This design was run with a modified .lib file in place of the original IHP SG13G2 PDK's. Gate delays, capacitances and power were changed (see the excerpt below), so these are not the results of the original IHP SG13G2. The PDK's .lef, .gds and wire RC files are unchanged.

<file path="src/rtl/axis_gather_fifo_pkg.sv">
// Shared helpers for the gathering FIFO.
package axis_gather_fifo_pkg;

  // Unsigned minimum, used when sizing a group.
  function automatic int unsigned min_u(input int unsigned a, input int unsigned b);
    return (a < b) ? a : b;
  endfunction

endpackage

</file>
<file path="src/rtl/axis_gather_fifo.sv">
// Single-sample AXI-Stream in, OUT_MUX-lane AXI-Stream out.
// Samples are packed into output beats of up to OUT_MUX lanes.
// A beat is closed early at a packet boundary, so a beat never spans two packets.
module axis_gather_fifo
  import axis_gather_fifo_pkg::*;
#(
  parameter int DATA_WIDTH = 16,
  parameter int USER_WIDTH = 1,
  parameter int FIFO_LEN   = 8,
  parameter int OUT_MUX    = 2
) (
  input  logic                             clk_i,
  input  logic                             reset_i,
  input  logic [DATA_WIDTH-1:0]            s_axis_in_tdata,
  input  logic [USER_WIDTH-1:0]            s_axis_in_tuser,
  input  logic                             s_axis_in_tlast,
  input  logic                             s_axis_in_tvalid,
  output logic                             s_axis_in_tready,
  output logic [DATA_WIDTH*OUT_MUX-1:0]    m_axis_out_tdata,
  output logic [USER_WIDTH*OUT_MUX-1:0]    m_axis_out_tuser,
  output logic [OUT_MUX-1:0]               m_axis_out_tkeep,
  output logic                             m_axis_out_tlast,
  output logic                             m_axis_out_tvalid,
  input  logic                             m_axis_out_tready,
  output logic [$clog2(FIFO_LEN):0]        m_axis_out_tlevel,
  output logic                             m_axis_out_tempty
);

  localparam int AW = $clog2(FIFO_LEN);
  localparam int PW = AW + 1;
  localparam int NW = $clog2(OUT_MUX + 1);

  // Storage is never reset; the pointers define what is valid.
  logic [DATA_WIDTH-1:0] r_mem_data [FIFO_LEN];
  logic [USER_WIDTH-1:0] r_mem_user [FIFO_LEN];
  logic                  r_mem_last [FIFO_LEN];

  logic [PW-1:0] r_wr_ptr;
  logic [PW-1:0] r_rd_ptr;
  logic [PW-1:0] r_last_cnt;

  logic [DATA_WIDTH*OUT_MUX-1:0] r_out_data;
  logic [USER_WIDTH*OUT_MUX-1:0] r_out_user;
  logic [OUT_MUX-1:0]            r_out_keep;
  logic                          r_out_last;
  logic                          r_out_valid;

  logic [PW-1:0]                 w_level;
  logic                          w_wr_en;
  logic                          w_avail;
  logic                          w_load;
  logic                          w_grp_last;
  logic [NW-1:0]                 w_n;
  logic [OUT_MUX-1:0]            w_last_flags;
  logic [DATA_WIDTH*OUT_MUX-1:0] w_lane_data;
  logic [USER_WIDTH*OUT_MUX-1:0] w_lane_user;
  logic [OUT_MUX-1:0]            w_lane_keep;

  // Group length: up to and including the first stored tlast, capped at
  // OUT_MUX lanes and at the number of samples present. Flags beyond the
  // stored level are already masked off by the caller.
  function automatic logic [NW-1:0] group_len(input logic [OUT_MUX-1:0] flags,
                                              input logic [PW-1:0]      level);
    logic [NW-1:0] len;
    logic          found;
    len   = NW'(min_u(32'(level), OUT_MUX));
    found = 1'b0;
    for (int k = 0; k < OUT_MUX; k++) begin
      if (!found && flags[k]) begin
        len   = NW'(k + 1);
        found = 1'b1;
      end
    end
    return len;
  endfunction

  assign w_level          = r_wr_ptr - r_rd_ptr;
  assign s_axis_in_tready = !reset_i && (w_level != PW'(FIFO_LEN));
  assign w_wr_en          = s_axis_in_tvalid && s_axis_in_tready;

  // tlast flags of the entries that could join the next group.
  always_comb begin
    w_last_flags = '0;
    for (int k = 0; k < OUT_MUX; k++) begin
      if (PW'(k) < w_level) begin
        w_last_flags[k] = r_mem_last[AW'(r_rd_ptr + PW'(k))];
      end
    end
  end

  // A group ends on a tlast exactly when one lies in its search window.
  assign w_n        = group_len(w_last_flags, w_level);
  assign w_grp_last = |w_last_flags;
  assign w_avail    = (w_level >= PW'(OUT_MUX)) || (r_last_cnt != '0);
  assign w_load     = w_avail && (!r_out_valid || m_axis_out_tready);

  // Lane assembly for the next output beat; unused lanes are zeroed.
  always_comb begin
    w_lane_data = '0;
    w_lane_user = '0;
    w_lane_keep = '0;
    for (int k = 0; k < OUT_MUX; k++) begin
      if (NW'(k) < w_n) begin
        w_lane_data[DATA_WIDTH*k +: DATA_WIDTH] = r_mem_data[AW'(r_rd_ptr + PW'(k))];
        w_lane_user[USER_WIDTH*k +: USER_WIDTH] = r_mem_user[AW'(r_rd_ptr + PW'(k))];
        w_lane_keep[k]                          = 1'b1;
      end
    end
  end

  // Sample storage write.
  always_ff @(posedge clk_i) begin
    if (w_wr_en) begin
      r_mem_data[r_wr_ptr[AW-1:0]] <= s_axis_in_tdata;
      r_mem_user[r_wr_ptr[AW-1:0]] <= s_axis_in_tuser;
      r_mem_last[r_wr_ptr[AW-1:0]] <= s_axis_in_tlast;
    end
  end

  // Pointers and count of stored packet ends.
  always_ff @(posedge clk_i) begin
    if (reset_i) begin
      r_wr_ptr   <= '0;
      r_rd_ptr   <= '0;
      r_last_cnt <= '0;
    end else begin
      if (w_wr_en) r_wr_ptr <= r_wr_ptr + PW'(1);
      if (w_load)  r_rd_ptr <= r_rd_ptr + PW'(w_n);
      case ({w_wr_en && s_axis_in_tlast, w_load && w_grp_last})
        2'b10:   r_last_cnt <= r_last_cnt + PW'(1);
        2'b01:   r_last_cnt <= r_last_cnt - PW'(1);
        default: r_last_cnt <= r_last_cnt;
      endcase
    end
  end

  // Output register: load a new group or retire the current beat.
  always_ff @(posedge clk_i) begin
    if (reset_i) begin
      r_out_valid <= 1'b0;
      r_out_data  <= '0;
      r_out_user  <= '0;
      r_out_keep  <= '0;
      r_out_last  <= 1'b0;
    end else if (w_load) begin
      r_out_valid <= 1'b1;
      r_out_data  <= w_lane_data;
      r_out_user  <= w_lane_user;
      r_out_keep  <= w_lane_keep;
      r_out_last  <= w_grp_last;
    end else if (r_out_valid && m_axis_out_tready) begin
      r_out_valid <= 1'b0;
    end
  end

  assign m_axis_out_tdata  = r_out_data;
  assign m_axis_out_tuser  = r_out_user;
  assign m_axis_out_tkeep  = r_out_keep;
  assign m_axis_out_tlast  = r_out_last;
  assign m_axis_out_tvalid = r_out_valid;
  assign m_axis_out_tlevel = w_level;
  assign m_axis_out_tempty = (w_level == '0);

endmodule

</file>
<file path="config.mk">
export PLATFORM = ihp-sg13g2
export DESIGN_NAME = axis_gather_fifo
export DESIGN_NICKNAME = d
export VERILOG_FILES = /design/src/rtl/axis_gather_fifo_pkg.sv /design/src/rtl/axis_gather_fifo.sv
export SDC_FILE = /design/constraint.sdc
export NUM_CORES = 1
export LEC_CHECK = 0
export CAP_MARGIN = 20
export CORE_MARGIN = 22
export CORE_UTILIZATION = 35
export CTS_CLUSTER_DIAMETER = 100
export DETAILED_ROUTE_END_ITERATION = 12
export DONT_BUFFER_PORTS = 1
export LIB_FILES = /design/modified/sg13g2_stdcell_typ_1p20V_25C.lib
export PLACE_DENSITY_LB_ADDON = 0.25
export SETUP_SLACK_MARGIN = 0.2
export SYNTH_ARGS = -nofsm -noshare
export SYNTH_HDL_FRONTEND = slang
export SYNTH_SLANG_ARGS = --single-unit
</file>
<file path="constraint.sdc">
create_clock -name clk_i -period 1.9 [get_ports clk_i]
set_clock_uncertainty 0.1 [all_clocks]
set_input_delay 0.38 -clock clk_i [delete_from_list [all_inputs] [get_ports clk_i]]
set_output_delay 0.38 -clock clk_i [all_outputs]
set_load 0.05 [all_outputs]
</file>
<file path="ihp-sg13g2_excerpts/config.mk">
# From ihp-sg13g2/config.mk (excerpt)
# A value set with ?= is a default, which the design's own settings replace.
export DONT_USE_CELLS += \
sg13g2_lgcp_1 \
sg13g2_sighold \
sg13g2_slgcp_1 \
sg13g2_dfrbp_2
export MIN_ROUTING_LAYER    ?= Metal2
export MAX_ROUTING_LAYER    ?= Metal5
</file>
<file path="ihp-sg13g2_excerpts/tech.lef">
# From ihp-sg13g2/lef/sg13g2_tech.lef (excerpt)
LAYER Metal2
  TYPE ROUTING ;
  DIRECTION VERTICAL ;
  PITCH 0.48 ;
  WIDTH 0.20 ;
END Metal2
LAYER Metal3
  TYPE ROUTING ;
  DIRECTION HORIZONTAL ;
  PITCH 0.42 ;
  WIDTH 0.20 ;
END Metal3
LAYER Metal4
  TYPE ROUTING ;
  DIRECTION VERTICAL ;
  PITCH 0.48 ;
  WIDTH 0.20 ;
END Metal4
LAYER Metal5
  TYPE ROUTING ;
  DIRECTION HORIZONTAL ;
  PITCH 0.42 ;
  WIDTH 0.20 ;
END Metal5
# From ihp-sg13g2/lef/sg13g2_stdcell.lef (excerpt)
SITE CoreSite
  CLASS CORE ;
  SIZE 0.48 BY 3.78 ;
END CoreSite
</file>
<file path="ihp-sg13g2_excerpts/setRC.tcl">
# From ihp-sg13g2/setRC.tcl (excerpt)
# kohm/um and pF/um, for estimates until the routed wires are extracted.
set_layer_rc -layer Metal2 -resistance 2.53519E-03 -capacitance 1.69121E-04
set_layer_rc -layer Metal3 -resistance 1.54329E-03 -capacitance 1.82832E-04
set_layer_rc -layer Metal4 -resistance 6.31424E-04 -capacitance 1.66454E-04
set_layer_rc -layer Metal5 -resistance 6.84051E-04 -capacitance 8.57431E-05
set_wire_rc -signal -resistance 2.07259E-03 -capacitance 1.73072E-04
set_wire_rc -clock -resistance 2.48603E-03 -capacitance 1.44812E-04
</file>
<file path="ihp-sg13g2_excerpts/modified/cells.lib">
/* Modified .lib (not the original IHP SG13G2 values) */
/* Excerpt of the modified library that the flow read. It holds, for a selection of cell families,
   the type with the most total area after synthesis of run 1. It also covers part of the worst
   setup path after layout of run 1. Some of that path's arcs have their delay table, with only the
   index points near the path's slews and loads. Of an arc's conditions, only those that set its
   delay on the path are kept. Further tables are examples, with their first few index points only.
   Other cells, attributes and tables are omitted. */
/* /design/modified/sg13g2_stdcell_typ_1p20V_25C.lib (modified) */
library (sg13g2_stdcell_typ_1p20V_25C) {
  delay_model : table_lookup;
  capacitive_load_unit (1,pf);
  leakage_power_unit : "1pW";
  time_unit : "1ns";
  voltage_unit : "1V";
  nom_voltage : 1.2;
  power_lut_template (POWER_7x7ds1) {
    variable_1 : input_transition_time;
    variable_2 : total_output_net_capacitance;
  }
  lu_table_template (TIMING_DELAY_7x7ds1) {
    variable_1 : input_net_transition;
    variable_2 : total_output_net_capacitance;
  }
  power_lut_template (passive_POWER_7x1ds1) {
    variable_1 : input_transition_time;
  }
  cell (sg13g2_a21oi_1) {
    area : 9.072;
    cell_leakage_power : 98.4502;
    pin (Y) {
      direction : "output";
      function : "!((A1*A2)+B1)";
    }
    pin (A1) {
      direction : "input";
      capacitance : 0.0029235;
      rise_capacitance : 0.00289634;
      fall_capacitance : 0.00295066;
    }
    pin (A2) {
      direction : "input";
      capacitance : 0.00295801;
      rise_capacitance : 0.00300295;
      fall_capacitance : 0.00291307;
    }
    pin (B1) {
      direction : "input";
      capacitance : 0.00279194;
      rise_capacitance : 0.00286034;
      fall_capacitance : 0.00272356;
    }
  }
  cell (sg13g2_a21oi_2) {
    area : 14.5152;
    pin (Y) {
      direction : "output";
      function : "!((A1*A2)+B1)";
      timing () {
        related_pin : "A2";
        timing_sense : negative_unate;
        timing_type : combinational;
        cell_rise (TIMING_DELAY_7x7ds1) {
          index_1 ("0.0186, 0.0966");
          index_2 ("0.001, 0.0468");
          values ( \
            "0.0525253, 0.191295", \
            "0.0809051, 0.225422" \
          );
        }
      }
    }
    pin (A1) {
      direction : "input";
      capacitance : 0.00563865;
      rise_capacitance : 0.00558537;
      fall_capacitance : 0.00569192;
    }
    pin (A2) {
      direction : "input";
      capacitance : 0.00589787;
      rise_capacitance : 0.00598622;
      fall_capacitance : 0.00580952;
    }
    pin (B1) {
      direction : "input";
      capacitance : 0.00547091;
      rise_capacitance : 0.0056082;
      fall_capacitance : 0.0053336;
    }
  }
  cell (sg13g2_and2_1) {
    area : 9.072;
    cell_leakage_power : 127.977;
    pin (X) {
      direction : "output";
      function : "(A*B)";
      timing () {
        related_pin : "A";
        timing_sense : positive_unate;
        timing_type : combinational;
        cell_rise (TIMING_DELAY_7x7ds1) {
          index_1 ("0.0186, 0.0966, 0.174");
          index_2 ("0.001, 0.0234");
          values ( \
            "0.0563529, 0.11482", \
            "0.0837141, 0.143008", \
            "0.101669, 0.161666" \
          );
        }
      }
    }
    pin (A) {
      direction : "input";
      capacitance : 0.00272054;
      rise_capacitance : 0.00272248;
      fall_capacitance : 0.00271859;
    }
    pin (B) {
      direction : "input";
      capacitance : 0.00271365;
      rise_capacitance : 0.00277077;
      fall_capacitance : 0.00265653;
    }
  }
  cell (sg13g2_buf_1) {
    area : 7.2576;
    cell_leakage_power : 60.6744;
    pin (X) {
      direction : "output";
      function : "A";
      timing () {
        related_pin : "A";
        timing_sense : positive_unate;
        timing_type : combinational;
        cell_fall (TIMING_DELAY_7x7ds1) {
          index_1 ("0.0186, 0.0966");
          index_2 ("0.001, 0.0234, 0.039");
          values ( \
            "0.0379428, 0.0776815, 0.102797", \
            "0.0615465, 0.102338, 0.127501" \
          );
        }
      }
      internal_power () {
        related_pin : "A";
        rise_power (POWER_7x7ds1) {
          index_1 ("0.0186, 0.0966");
          index_2 ("0.001, 0.0234, 0.039");
          values ( \
            "0.00822876, 0.00881916, 0.008804", \
            "0.00783799, 0.00832192, 0.00843251" \
          );
        }
      }
    }
    pin (A) {
      direction : "input";
      capacitance : 0.00208232;
      rise_capacitance : 0.00210931;
      fall_capacitance : 0.00205533;
    }
  }
  cell (sg13g2_dfrbpq_1) {
    area : 48.9888;
    cell_leakage_power : 336.941;
    pin (Q) {
      direction : "output";
      function : "IQ";
      timing () {
        related_pin : "CLK";
        timing_sense : non_unate;
        timing_type : rising_edge;
        cell_rise (TIMING_DELAY_7x7ds1) {
          index_1 ("0.0186, 0.0966");
          index_2 ("0.0234, 0.039");
          values ( \
            "0.146227, 0.174816", \
            "0.171403, 0.200068" \
          );
        }
      }
    }
    pin (CLK) {
      direction : "input";
      capacitance : 0.00312974;
      rise_capacitance : 0.00335537;
      fall_capacitance : 0.0028665;
      internal_power () {
        rise_power (passive_POWER_7x1ds1) {
          index_1 ("0.0186, 0.0966, 0.174");
          values ( \
            "0.0149132, 0.0143917, 0.0144273" \
          );
        }
      }
    }
    pin (D) {
      direction : "input";
      capacitance : 0.00160417;
      rise_capacitance : 0.00159277;
      fall_capacitance : 0.00161558;
    }
    pin (RESET_B) {
      direction : "input";
      capacitance : 0.00574793;
      rise_capacitance : 0.00575915;
      fall_capacitance : 0.00573857;
    }
    ff (IQ,IQN) {
      clear : "RESET_B'";
      clocked_on : "CLK";
      next_state : "D";
    }
  }
  cell (sg13g2_inv_1) {
    area : 5.4432;
    cell_leakage_power : 60.4831;
    pin (Y) {
      direction : "output";
      function : "!(A)";
      timing () {
        related_pin : "A";
        timing_sense : negative_unate;
        timing_type : combinational;
        cell_rise (TIMING_DELAY_7x7ds1) {
          index_1 ("0.0186, 0.0966, 0.174");
          index_2 ("0.001, 0.0234, 0.039");
          values ( \
            "0.0248833, 0.102725, 0.155046", \
            "0.0481984, 0.154129, 0.208534", \
            "0.0598458, 0.194846, 0.255597" \
          );
        }
      }
    }
    pin (A) {
      direction : "input";
      capacitance : 0.00324022;
      rise_capacitance : 0.0032987;
      fall_capacitance : 0.00318175;
    }
  }
  cell (sg13g2_mux2_1) {
    area : 18.144;
    cell_leakage_power : 216.778;
    pin (X) {
      direction : "output";
      function : "(!S*A0)+(S*A1)";
      timing () {
        related_pin : "S";
        timing_sense : negative_unate;
        timing_type : combinational;
        when : "(A0 * !A1)";
        cell_rise (TIMING_DELAY_7x7ds1) {
          index_1 ("0.0186, 0.0966");
          index_2 ("0.001, 0.0234");
          values ( \
            "0.132896, 0.212525", \
            "0.171192, 0.25094" \
          );
        }
      }
      internal_power () {
        related_pin : "S";
        rise_power (POWER_7x7ds1) {
          index_1 ("0.0186, 0.0966");
          index_2 ("0.001, 0.0234, 0.039");
          values ( \
            "0.0116183, 0.0121054, 0.0121406", \
            "0.0115014, 0.0119638, 0.0120386" \
          );
        }
      }
    }
    pin (A0) {
      direction : "input";
      capacitance : 0.00344788;
      rise_capacitance : 0.00350053;
      fall_capacitance : 0.00339522;
    }
    pin (A1) {
      direction : "input";
      capacitance : 0.00357692;
      rise_capacitance : 0.00362936;
      fall_capacitance : 0.00352448;
    }
    pin (S) {
      direction : "input";
      capacitance : 0.00626238;
      rise_capacitance : 0.00631977;
      fall_capacitance : 0.006205;
    }
  }
  cell (sg13g2_nand2b_1) {
    area : 9.072;
    pin (Y) {
      direction : "output";
      function : "!(!A_N*B)";
      timing () {
        related_pin : "A_N";
        timing_sense : positive_unate;
        timing_type : combinational;
        cell_fall (TIMING_DELAY_7x7ds1) {
          index_1 ("0.0186, 0.0966");
          index_2 ("0.001, 0.0234");
          values ( \
            "0.0657828, 0.16662", \
            "0.099601, 0.201061" \
          );
        }
      }
    }
    pin (A_N) {
      direction : "input";
      capacitance : 0.0022646;
      rise_capacitance : 0.00229482;
      fall_capacitance : 0.00223438;
    }
    pin (B) {
      direction : "input";
      capacitance : 0.00305562;
      rise_capacitance : 0.00317515;
      fall_capacitance : 0.00293611;
    }
  }
  cell (sg13g2_nand3_1) {
    area : 9.072;
    cell_leakage_power : 65.3886;
    pin (Y) {
      direction : "output";
      function : "!(A*B*C)";
    }
    pin (A) {
      direction : "input";
      capacitance : 0.00290857;
      rise_capacitance : 0.0029449;
      fall_capacitance : 0.00287224;
    }
    pin (B) {
      direction : "input";
      capacitance : 0.00303958;
      rise_capacitance : 0.00314606;
      fall_capacitance : 0.00293311;
    }
    pin (C) {
      direction : "input";
      capacitance : 0.00300896;
      rise_capacitance : 0.00313125;
      fall_capacitance : 0.00288667;
    }
  }
  cell (sg13g2_nor2_1) {
    area : 7.2576;
    cell_leakage_power : 63.0219;
    pin (Y) {
      direction : "output";
      function : "!(A+B)";
    }
    pin (A) {
      direction : "input";
      capacitance : 0.00346638;
      rise_capacitance : 0.00343389;
      fall_capacitance : 0.00349887;
    }
    pin (B) {
      direction : "input";
      capacitance : 0.00332773;
      rise_capacitance : 0.00341176;
      fall_capacitance : 0.00324369;
    }
  }
  cell (sg13g2_nor3_2) {
    area : 16.3296;
    pin (Y) {
      direction : "output";
      function : "!(A+B+C)";
      timing () {
        related_pin : "C";
        timing_sense : negative_unate;
        timing_type : combinational;
        cell_fall (TIMING_DELAY_7x7ds1) {
          index_1 ("0.0186, 0.0966");
          index_2 ("0.001, 0.0468");
          values ( \
            "0.0201625, 0.0690357", \
            "0.0399193, 0.111744" \
          );
        }
      }
    }
    pin (A) {
      direction : "input";
      capacitance : 0.00656605;
      rise_capacitance : 0.00649106;
      fall_capacitance : 0.00664104;
    }
    pin (B) {
      direction : "input";
      capacitance : 0.00655705;
      rise_capacitance : 0.00655517;
      fall_capacitance : 0.00655892;
    }
    pin (C) {
      direction : "input";
      capacitance : 0.00635191;
      rise_capacitance : 0.00654719;
      fall_capacitance : 0.00615662;
    }
  }
  cell (sg13g2_o21ai_1) {
    area : 9.072;
    cell_leakage_power : 59.5208;
    pin (Y) {
      direction : "output";
      function : "!((A1+A2)*B1)";
      timing () {
        related_pin : "A1";
        timing_sense : negative_unate;
        timing_type : combinational;
        cell_rise (TIMING_DELAY_7x7ds1) {
          index_1 ("0.0186, 0.0966, 0.174");
          index_2 ("0.001, 0.0234");
          values ( \
            "0.0634994, 0.212446", \
            "0.0905809, 0.24323", \
            "0.10819, 0.269577" \
          );
        }
      }
    }
    pin (A1) {
      direction : "input";
      capacitance : 0.0032704;
      rise_capacitance : 0.00336025;
      fall_capacitance : 0.00318055;
    }
    pin (A2) {
      direction : "input";
      capacitance : 0.00324038;
      rise_capacitance : 0.00342171;
      fall_capacitance : 0.00305905;
    }
    pin (B1) {
      direction : "input";
      capacitance : 0.00311334;
      rise_capacitance : 0.00320063;
      fall_capacitance : 0.00302605;
    }
  }
  cell (sg13g2_or2_1) {
    area : 9.072;
    cell_leakage_power : 109.15;
    pin (X) {
      direction : "output";
      function : "(A+B)";
      timing () {
        related_pin : "A";
        timing_sense : positive_unate;
        timing_type : combinational;
        cell_rise (TIMING_DELAY_7x7ds1) {
          index_1 ("0.0186, 0.0966, 0.174");
          index_2 ("0.001, 0.0234, 0.039");
          values ( \
            "0.0546757, 0.118671, 0.160801", \
            "0.0907245, 0.155227, 0.197409", \
            "0.113972, 0.179318, 0.22146" \
          );
        }
      }
    }
    pin (A) {
      direction : "input";
      capacitance : 0.0033575;
      rise_capacitance : 0.00334465;
      fall_capacitance : 0.00337034;
    }
    pin (B) {
      direction : "input";
      capacitance : 0.00312408;
      rise_capacitance : 0.00319459;
      fall_capacitance : 0.00305357;
    }
  }
  cell (sg13g2_tiehi) {
    area : 7.2576;
    cell_leakage_power : 29.6137;
    pin (L_HI) {
      direction : "output";
      function : "1";
    }
  }
  cell (sg13g2_xor2_1) {
    area : 14.5152;
    cell_leakage_power : 123.827;
    pin (X) {
      direction : "output";
      function : "(A^B)";
      timing () {
        related_pin : "B";
        timing_sense : positive_unate;
        timing_type : combinational;
        when : "!A";
        cell_rise (TIMING_DELAY_7x7ds1) {
          index_1 ("0.0186, 0.0966");
          index_2 ("0.001, 0.0234, 0.039");
          values ( \
            "0.0628814, 0.170811, 0.245462", \
            "0.0891878, 0.198942, 0.274226" \
          );
        }
      }
    }
    pin (A) {
      direction : "input";
      capacitance : 0.00637725;
      rise_capacitance : 0.00645315;
      fall_capacitance : 0.00630134;
    }
    pin (B) {
      direction : "input";
      capacitance : 0.00570053;
      rise_capacitance : 0.00579061;
      fall_capacitance : 0.00561044;
    }
  }
}
</file>
# results with the modified .lib
### Cells and area after synthesis of run 1, for the excerpt's cell types

Cells by type
* dfrbpq_1: number 197, area 9650.8 µm²
* mux2_1: number 181, area 3284.1 µm²
* buf_1: number 56, area 406.4 µm²
* nor2_1: number 35, area 254.0 µm²
* a21oi_1: number 27, area 244.9 µm²
* nand3_1: number 23, area 208.7 µm²
* xor2_1: number 13, area 188.7 µm²
* o21ai_1: number 10, area 90.7 µm²
* nand2b_1: number 5, area 45.4 µm²
* inv_1: number 6, area 32.7 µm²
* nor3_2: number 2, area 32.7 µm²
* a21oi_2: number 2, area 29.0 µm²
* and2_1: number 3, area 27.2 µm²
* or2_1: number 3, area 27.2 µm²
* tiehi: number 1, area 7.3 µm²
* types not in the excerpt (16): number 170, area 3708.0 µm²
* all cells: number 734, area 18237.7 µm²

### Slew, load and delay along the final worst setup path of run 1

With extracted wires. A load is pins plus wire; the timer also models wire resistance, so a delay can differ from the table's value at that load.

* path kind: reg-to-reg
* launch clock arrival: 0.2474 ns

Arcs
* dfrbpq_1: pins CLK->Q, edges rise->rise, wire delay to the input 0.0000 ns, input slew 0.0202 ns, load 0.0340 pF, arc delay 0.1659 ns
* xor2_1: pins B->X, edges rise->rise, wire delay to the input 0.0005 ns, input slew 0.0946 ns, load 0.0031 pF, arc delay 0.0989 ns
* buf_2: pins A->X, edges rise->rise, wire delay to the input 0.0000 ns, input slew 0.0473 ns, load 0.0303 pF, arc delay 0.0826 ns
* mux2_1: pins S->X, edges rise->fall, wire delay to the input 0.0002 ns, input slew 0.0514 ns, load 0.0060 pF, arc delay 0.1926 ns
* a21oi_2: pins A2->Y, edges fall->rise, wire delay to the input 0.0000 ns, input slew 0.0494 ns, load 0.0085 pF, arc delay 0.0869 ns
* nor3_2: pins C->Y, edges rise->fall, wire delay to the input 0.0001 ns, input slew 0.0664 ns, load 0.0071 pF, arc delay 0.0407 ns
* buf_1: pins A->X, edges fall->fall, wire delay to the input 0.0000 ns, input slew 0.0398 ns, load 0.0364 pF, arc delay 0.1050 ns
* nand2b_1: pins A_N->Y, edges fall->fall, wire delay to the input 0.0004 ns, input slew 0.0849 ns, load 0.0071 pF, arc delay 0.1221 ns
* a21oi_2: pins A1->Y, edges fall->rise, wire delay to the input 0.0001 ns, input slew 0.0582 ns, load 0.0227 pF, arc delay 0.1249 ns
* mux2_1: pins S->X, edges rise->fall, wire delay to the input 0.0004 ns, input slew 0.1210 ns, load 0.0078 pF, arc delay 0.2284 ns
* mux2_1: pins S->X, edges fall->rise, wire delay to the input 0.0000 ns, input slew 0.0544 ns, load 0.0039 pF, arc delay 0.1609 ns

* data arrival time: 1.6583 ns
* required time: 1.9681 ns
* path slack: 0.3098 ns

# results with the modified .lib
==> results of run 1 <==
-- worst max-delay path, stage by stage (launching register included) --
cell      delay (ns)
dfrbpq_1        0.17
xor2_1          0.10
buf_2           0.08
mux2_1          0.19
a21oi_2         0.09
nor3_2          0.04
buf_1           0.11
nand2b_1        0.12
a21oi_2         0.12
mux2_1          0.23
mux2_1          0.16
-- state kept, by name (all words and copies together) (netlist names), 2 cells and up, named ones only --
| name | flops |
|---|---|
| m_axis_out_tdata | 32 |
| m_axis_out_tkeep | 2 |
| m_axis_out_tuser | 2 |
| r_last_cnt | 4 |
| r_mem_data | 128 |
| r_mem_last | 8 |
| r_mem_user | 8 |
| r_rd_ptr | 4 |
| r_wr_ptr | 4 |
-- cell type report --
type	instances	area, um2
clock buffers	49	1500
clock inverters	5	27.2
fillers	2995	30400
inverters	6	32.7
multi-input cells	449	7920
flip-flops and latches	197	9650
tie cells	197	1430
repair buffers	82	702
-- worst max-delay path by stage --
| stage | startpoint | to | slack [ns] |
|---|---|---|---|
| 2_1_floorplan | r_wr_ptr[0] | r_mem_data[3][10] | 0.26 |
| 3_3_place_gp | r_wr_ptr[2] | r_mem_data[4][4] | 0.21 |
| 3_5_place_dp | r_wr_ptr[2] | r_mem_data[0][12] | 0.18 |
| 4_1_cts | r_rd_ptr[1] | r_mem_data[4][4] | 0.25 |
| 5_1_grt | r_rd_ptr[1] | r_last_cnt[1] | 0.21 |
| 6_report | r_rd_ptr[2] | r_last_cnt[1] | 0.31 |
-- where the power goes --
group          switching, uW  internal, uW
Sequential               947          9050
Combinational           2050          3000
Clock                   1290          3600
Total                   4290         15600
-- logic make-up (layout without fill, tap and decap cells) --
logic type,count (synthesis),in the layout,synth area share (%)
AO/OA/AOI/OAI,57,57,3.08
other,1,197,0.0398
buffers and inverters,87,142,3.81
AND/OR/NAND/NOR,121,121,5.67
multiplexers,253,253,33.0
XOR/XNOR,18,18,1.43
flip-flops,197,197,52.9
-- what timing repair did --
item | CTS | global route
pin swaps | 1 | 2
setup buffers | 3 | 2
resized for setup | 1 | 9
setup endpoints to repair | 25 | 88
gates cloned | 0 | 0
-- cell usage in the layout, fill, tap and decap left out, types with 8 or more instances in the layout --
cell type	synthesis	routed
nand3_1	23	23
a22oi_1	17	17
nor2b_1	8	8
nor2_1	35	35
buf_8	2	36
nand2_1	26	26
mux2_1	181	181
buf_1	56	59
a21oi_1	27	26
xor2_1	13	13
buf_16	0	16
inv_1	6	11
tiehi	1	197
mux4_1	72	72
o21ai_1	10	10
buf_2	23	16
dfrbpq_1	197	196
-- metal layers --
layer / vias up / GRT usage (%) / share of wire, %
Metal5: - / 0 / 0
Metal4: 0 / 0 / 0.23
Metal3: 21 / 11.3 / 50
Metal2: 2835 / 14.1 / 50
Metal1: 3237 / - / -
-- metrics by stage --
stage	cells	worst slack [ns]	instance area, um2	hold slack (ns)	power [uW]
6_report	985	0.310	21300	0.0791	19900
5_1_grt	985	0.206	21300	0.0536	20600
4_1_cts	983	0.252	21200	0.0753	20000
3_5_place_dp	926	0.181	19600	0.116	15100
3_3_place_gp	926	0.213	19600	0.116	15100
2_1_floorplan	930	0.255	19700	0.102	14100
==> results.toml, run 1 <==
[outcome]
outcome = "complete, but fails checks"
violations = "max-fanout violations"

[grt]
grt_max_degree = 55
grt_pass1_wl_um = 51500
antenna_found_initial = 0
grt_use_total_pct = 6.27
overflow = 0
grt_pass1_vias = 6756

[route]
vias_per_cell = 6.19
ant_nets = 0
drt-total-wl_um = 34700
drtPass1Iterations = 4
drc = 0
routed-wl-metal3_um = 17300
num_vias = 6093
wl_per_cell_um = 35.2
wl_metal2_um = 17300
drt-initial-drc-count = 202
metal4_length_um = 78

[die]
dieArea_mm2 = 0.0741
core.rowCount = 60
ios = 66
fp.coreArea_mm2 = 0.0517
die_x_um = 272
tap_cells = 0
die_h_um = 272
initial_core_util_pct = 35.3

[logic_synthesis]
synth_commonest_cells = "197 x dfrbpq_1, 181 x mux2_1, 72 x mux4_1, 56 x buf_1, 35 x nor2_1"
synthFlopType = "dfrbpq_1"
synth_warnings = 1
ys_ff_latch = 197
syn-cell-area_mm2 = 0.0182
synth_area_leaders = "dfrbpq_1 53%, mux2_1 18%, mux4_1 15%, buf_1 2.2%, nor2_1 1.4%"
netlist_instances = 734
synth_cell_types = 31
synth_top_cell_by_area = "dfrbpq_1"
synth_top_area_share_pct = 52.9
yosysMostFrequentCell = "dfrbpq_1"
ys_seq_area_share_pct = 52.9
synth.avg_cell_area_um2 = 24.8

[clock_network]
ctsHoldBuffers = 0
clkTransAtPathRegs_ns = 0.02
cts_tree = "built"
clock-root-buffer = "buf_8"
clk_latency_ns = 0.25
numCtsBuffers = 49
clock_sinks = 197
clk_path_buf_depth = 3
htreeDepth = 5

[setup_path]
r2r_cells = 10
start_kind = "flip-flop"
reg2reg_slack_ns = 0.31
worstSetupPathType = "flip-flop to flip-flop"
reg2reg_from = "r_rd_ptr[2]"
worstPathArrival_ns = 1.66
cp_data_required_time_ns = 1.97
reg2reg_to = "r_last_cnt[1]"
setup.worst_path.end_class = "flip-flop"
critPathMaxFanout = 7

[power]
power_density_mw_per_mm2 = 937
p_leak_uw = 1.09
irDropWorstVdd_uv = 5550

[cells_and_area]
synthToLayoutAreaGrowth_pct = 16.6
final_net_count = 1004
num_antenna_cells = 0
fin_util_pct = 41.1
drive_gt1_share_pct = 8.43

[sta]
fmax_ghz = 0.629
setup_violations = 0
worst_pin_slew_ns = 0.382
drv_fanout = 1
timing.final.crit_share_pct = 83.7
slew_headroom_pct = 84.8
fin_crit_ns = 1.59
finalMaxSlewViolations = 0
rsz0062_at_grt = "false"
fin_tns_setup_ns = 0
finalHoldViolCount = 0

[hold_path]
hold_depth = 1
worstHoldStart = "reset_i"
hp-class = "input port to flip-flop"
min_to = "m_axis_out_tlast"

[placement]
dp_hpwl_um = 25200
routabilityCongestion = 0.472
io_buffer_count = 0

[flow_run]
cap_viol_max_count = 0
No activity file was read; power rests on OpenSTA's default activity.
==> inputs of run 2 (changes only) <==
clock period = 1.4 ns   (was 1.9 ns; I/O delays follow)
# results with the modified .lib
==> run 2 against run 1 <==
  * The run ends with negative hold slack, max-fanout violations, negative setup slack unresolved
  * Sequential share of layout area down 5.8 points
  * Die area unchanged
  * Worst hold slack worse by 0.094 ns
  * Register-to-register slack worse by 0.34 ns
  * Core utilization up 6.0 points
  * Clock power up 36%
  * Wire length up 9.4%
  * Non-clock buffer count up 147
  * Maximum frequency up 11%
  * Highest routed layer unchanged
==> results.toml, run 2 (synthesis gave the netlist of run 1 again) <==
[power]
irDropWorstVdd_uv = 16100
p_leak_uw = 1.03
power_density_mw_per_mm2 = 1310
p_total_uw = 32000

[die]
core.rowCount = 60
ios = 66
die_h_um = 272
tap_cells = 0
fp.coreArea_mm2 = 0.0517
initial_core_util_pct = 35.3
dieArea_mm2 = 0.0741
die_x_um = 272

[route]
wl_per_cell_um = 33.5
num_vias = 6624
drt-total-wl_um = 37900
ant_nets = 0
drtPass1Iterations = 4
drt-initial-drc-count = 327
drc = 0
vias_per_cell = 5.85

[sta]
rsz0062_at_grt = "true"
timing.final.crit_share_pct = 102
finalHoldViolCount = 23
setup_violations = 9
slew_headroom_pct = 86.2
fin_crit_ns = 1.43
finalWorstSetupSlack_ns = -0.0319
drv_fanout = 1
whs_ns = -0.0148
worst_pin_slew_ns = 0.345
fmax_ghz = 0.698
finalMaxSlewViolations = 0

[setup_path]
critPathMaxFanout = 4
worstSetupPathType = "flip-flop to flip-flop"
crit_start = "r_wr_ptr[2]"
worstPathArrival_ns = 1.50
reg2reg_from = "r_wr_ptr[2]"
r2r_cells = 12
start_kind = "flip-flop"
setup.worst_path.end_class = "flip-flop"
cp_data_required_time_ns = 1.47

[grt]
grt_use_total_pct = 6.74
antenna_found_initial = 0
grt_pass1_wl_um = 55800
grt_max_degree = 32
overflow = 0
grt_pass1_vias = 7271

[clock_network]
htreeDepth = 5
clk_latency_ns = 0.25
clock-root-buffer = "buf_8"
clk_path_buf_depth = 3
clkTransAtPathRegs_ns = 0.02
cts_tree = "built"
numCtsBuffers = 49
clock_sinks = 197

[placement]
io_buffer_count = 0
dp_hpwl_um = 26300
dp_cells = 985
routabilityCongestion = 0.477

[cells_and_area]
drive_gt1_share_pct = 20.5
final_cell_mix = "197 x tiehi, 191 x dfrbpq_1, 181 x mux2_1, 97 x buf_1, 84 x buf_8"
regArea_mm2 = 0.00966
multi_input_area_mm2 = 0.00808
fillCellCount = 2804
final_net_count = 1151
layoutNonFillerInstCount = 1132
num_antenna_cells = 0
synthToLayoutAreaGrowth_pct = 33.7
layout_commonest_cell = "tiehi"
largest_reg_flops = 128

[hold_path]
hold_depth = 1
worstHoldStart = "reset_i"
hp-class = "input port to flip-flop"

[outcome]
violations = "negative hold slack, max-fanout violations, negative setup slack"
outcome = "complete, but fails checks"

[flow_run]
cap_viol_max_count = 0
[run 2: cell types whose count changed in the layout (fill, tap and decap cells not counted), sizes merged]
cell | before | now
buf | 131 | 273
dlygate4sd3 | 0 | 5
[run 2: worst paths after layout]
kind                                to  slack [ns]
setup / recovery           r_rd_ptr[3]       -0.03
hold / removal    m_axis_out_tdata[20]       -0.01
setup reg to reg           r_rd_ptr[3]       -0.03
hold reg to reg          r_mem_last[6]        0.17
[run 2: repair_timing]
item                                    in CTS  in global routing
hold buffers                                 4                  1
pin swaps                                   54                 29
gates resized for setup                    155                 62
endpoints found under the hold margin       19                  1
setup buffers                               55                 30
endpoints found under the setup margin     199                201
[run 2: final cells by class]
cell class	instances	share of cell area, %
Timing Repair Buffer	229	14.8
Multi-Input combinational cell	449	33.1
Clock buffer	49	6.17
Tie cell	197	5.86
Inverter	6	0.260
Sequential cell	197	39.6
Clock inverter	5	0.112
[run 2: routing by layer]
| layer | up-vias | share of wire (%) | global-route usage [%] | routed length, um |
|---|---|---|---|---|
| Metal1 | 3527 | - | - | - |
| Metal2 | 3064 | 53 | 15.7 | 20100 |
| Metal3 | 33 | 47 | 11.6 | 17700 |
| Metal4 | 0 | 0.51 | 0.0648 | 193 |
| Metal5 | - | 0 | 0 | 0 |
[run 2: worst max-delay path, stage by stage, from the launching register on]
cell,delay (ns)
dfrbpq_2,0.13
xor2_1,0.11
mux2_1,0.23
a21oi_2,0.10
nor3_2,0.05
buf_2,0.07
buf_8,0.05
o21ai_1,0.09
buf_2,0.07
nand4_1,0.14
buf_2,0.09
xor2_1,0.08
nor2_1,0.04
[run 2: power breakdown]
part	internal (uW)	switching [uW]	total [uW]
Sequential	12300	1240	13500
Clock	4880	1780	6670
Combinational	8200	3650	11900
[run 2: metrics by stage]
stage	setup WS [ns]	util [%]	instance area (um2)	setup TNS, ns
finish	-0.0319	47.2	24400	-0.130
global placement	-0.0790	39.4	20400	-2.98
detailed placement	-0.0904	39.4	20400	-4.84
global route	-0.112	47.2	24400	-5.03
CTS	0.0300	45.7	23600	0
floorplan	-0.191	-	20100	-5.73
==> inputs of run 3 (changes only) <==
CORE_UTILIZATION = 58   (was 35)
CTS_BUF_LIST = sg13g2_buf_4 sg13g2_buf_8   (was not set)
# results with the modified .lib
==> run 3 against run 2 <==
  * The run ends with max-fanout violations, negative setup slack unresolved
  * Highest routed layer is now Metal5
  * Via count is 7.1% higher
  * Flip-flop and latch count stayed put
  * Global-route usage is 3.3 points higher
  * Worst hold slack better by 0.035 ns
  * Critical path depth stayed put
  * Core utilization is 29 points higher
  * Wire length is 2.5% higher
==> results.toml, run 3 (synthesis gave the netlist of run 1 again) <==
[outcome]
outcome = "complete, but fails checks"
violations = "max-fanout violations, negative setup slack"

[cells_and_area]
largest_reg_flops = 128
multi_input_area_mm2 = 0.00801
num_antenna_cells = 0
regArea_mm2 = 0.00966
synthToLayoutAreaGrowth_pct = 28.4
fin_util_pct = 76.0
layout_commonest_cell = "tiehi"
final_net_count = 1122
drive_gt1_share_pct = 20.7
final_cell_mix = "197 x tiehi, 194 x dfrbpq_1, 181 x mux2_1, 111 x buf_8, 72 x mux4_1"
fillCellCount = 1071
design_area_mm2 = 0.0234

[hold_path]
min_to = "m_axis_out_tlast"
hp-class = "input port to flip-flop"
hold_depth = 1
worstHoldStart = "reset_i"

[setup_path]
worst-path-stages = 12
worstPathArrival_ns = 1.54
reg2reg_to = "r_last_cnt[1]"
setup.worst_path.end_class = "flip-flop"
r2r_cells = 12
reg2reg_slack_ns = -0.12
reg2reg_from = "r_wr_ptr[2]"
cp_cell_sequence = "buf_2, nand2b_1, buf_1, nand3_1, buf_2, and3_2, nor3_2, buf_2, nand2b_1, a21oi_2, mux2_1, mux2_1"
worstSetupPathType = "flip-flop to flip-flop"
cp_common_cell = "buf_2"
start_kind = "flip-flop"
max_stage_delay_ns = 0.20
cp_data_required_time_ns = 1.42
critPathMaxFanout = 3
cp_slowest_cell = "mux2_1"
cp_top_family = "simple AND/OR/NAND/NOR gates"
cp_num_buf_inv = 4

[die]
die_x_um = 221
core.rowCount = 46
die_h_um = 221
dieArea_mm2 = 0.0490
tap_cells = 0
ios = 66
fp.coreArea_mm2 = 0.0308
initial_core_util_pct = 59.2

[grt]
grt_pass1_vias = 7383
antenna_found_initial = 0
grt_pass1_wl_um = 55500
grt_use_total_pct = 10.0
overflow = 0
grt_max_degree = 55

[sta]
slew_headroom_pct = 88.7
setup_violations = 190
rsz0062_at_grt = "true"
finalHoldViolCount = 0
timing.final.crit_share_pct = 109
finalWorstSetupSlack_ns = -0.120
drv_fanout = 1
worst_pin_slew_ns = 0.284
fin_crit_ns = 1.52
fmax_ghz = 0.658
finalMaxSlewViolations = 0

[power]
combPwrFrac_pct = 33.3
p_sw_uw = 6300
p_clk_share_pct = 19.0
p_leak_uw = 0.397
irDropWorstVdd_uv = 11000
power_switching_share_pct = 22.2
p_seq_share_pct = 47.7
intPower_uw = 22100
power_density_mw_per_mm2 = 1210
p_total_uw = 28400

[clock_network]
cts_tree = "built"
clk_latency_ns = 0.21
numCtsBuffers = 49
clock_sinks = 197
clk_path_buf_depth = 3
clkTransAtPathRegs_ns = 0.02
clock-root-buffer = "buf_8"
htreeDepth = 5

[route]
routed-wl-metal3_um = 16600
vias_per_cell = 6.43
wl_metal2_um = 20600
ant_nets = 0
drtPass1Iterations = 4
wl_per_cell_um = 35.2
metal4_length_um = 1680
drt-total-wl_um = 38900
drt-initial-drc-count = 406
drc = 0
num_vias = 7092

[placement]
io_buffer_count = 0
routabilityCongestion = 0.490
post_dp_cell_area_mm2 = 0.0203
dp_hpwl_um = 25300

[flow_run]
cap_viol_max_count = 0
==> run 3: cell types whose count changed in the layout (fill, tap and decap cells not counted), sizes merged <==
| cell | change |
|---|---|
| buf | -24 |
| dlygate4sd3 | -5 |
==> run 3: per-layer routing <==
layer   vias to the layer above  part of all wire [%]  track usage (%)
Metal1                     3467                     -                -
Metal3                      220                    43             15.9
Metal4                        6                   4.3            0.356
Metal2                     3399                    53             24.8
Metal5                        -                  0.13                0
==> run 3: how the worst max path moves through the flow <==
stage | from | endpoint | slack [ns]
floorplan | r_wr_ptr[2] | r_last_cnt[2] | -0.19
global placement | r_rd_ptr[1] | r_mem_data[2][4] | -0.03
detailed placement | r_rd_ptr[1] | r_mem_data[2][4] | -0.05
CTS | r_rd_ptr[2] | r_last_cnt[2] | 0.005
global route | r_wr_ptr[2] | r_last_cnt[1] | -0.20
finish | r_wr_ptr[2] | r_last_cnt[1] | -0.12
==> run 3: cell type report <==
type                            instances  share of cell area [%]
Inverter                                6                   0.201
Timing Repair Buffer                  200                    13.2
Multi-Input combinational cell        449                    34.2
Tie cell                              197                    6.11
Clock inverter                          5                   0.116
Clock buffer                           49                    4.94
Sequential cell                       197                    41.2
==> run 3: through the flow <==
| stage | worst slack [ns] | std cells | hold WS [ns] | setup TNS (ns) |
|---|---|---|---|---|
| 3_3_place_gp | -0.0307 | 969 | 0.110 | -0.159 |
| 6_report | -0.120 | 1103 | 0.0207 | -7.69 |
| 2_1_floorplan | -0.191 | 930 | 0.100 | -5.73 |
| 3_5_place_dp | -0.0537 | 969 | 0.124 | -1.31 |
| 4_1_cts | 0.00502 | 1076 | 0.0321 | 0 |
| 5_1_grt | -0.200 | 1103 | 0.0120 | -24.24 |
==> run 3: repair_timing <==
action / CTS / global route
hold buffers: 0 / 0
pin swaps: 55 / 35
endpoints found under the setup margin: 198 / 200
gates cloned: 0 / 0
resized for setup: 136 / 66
setup buffers: 53 / 27
==> run 3: power groups by stage <==
stage / clock, uW / sequential (uW) / combinational [uW]
after global placement: 0 / 13500 / 7410
after CTS: 5370 / 13500 / 8930
after detailed placement: 0 / 13600 / 7480
final: 5400 / 13500 / 9440
after floorplan: 0 / 13300 / 5980
after global routing: 5620 / 13700 / 9870
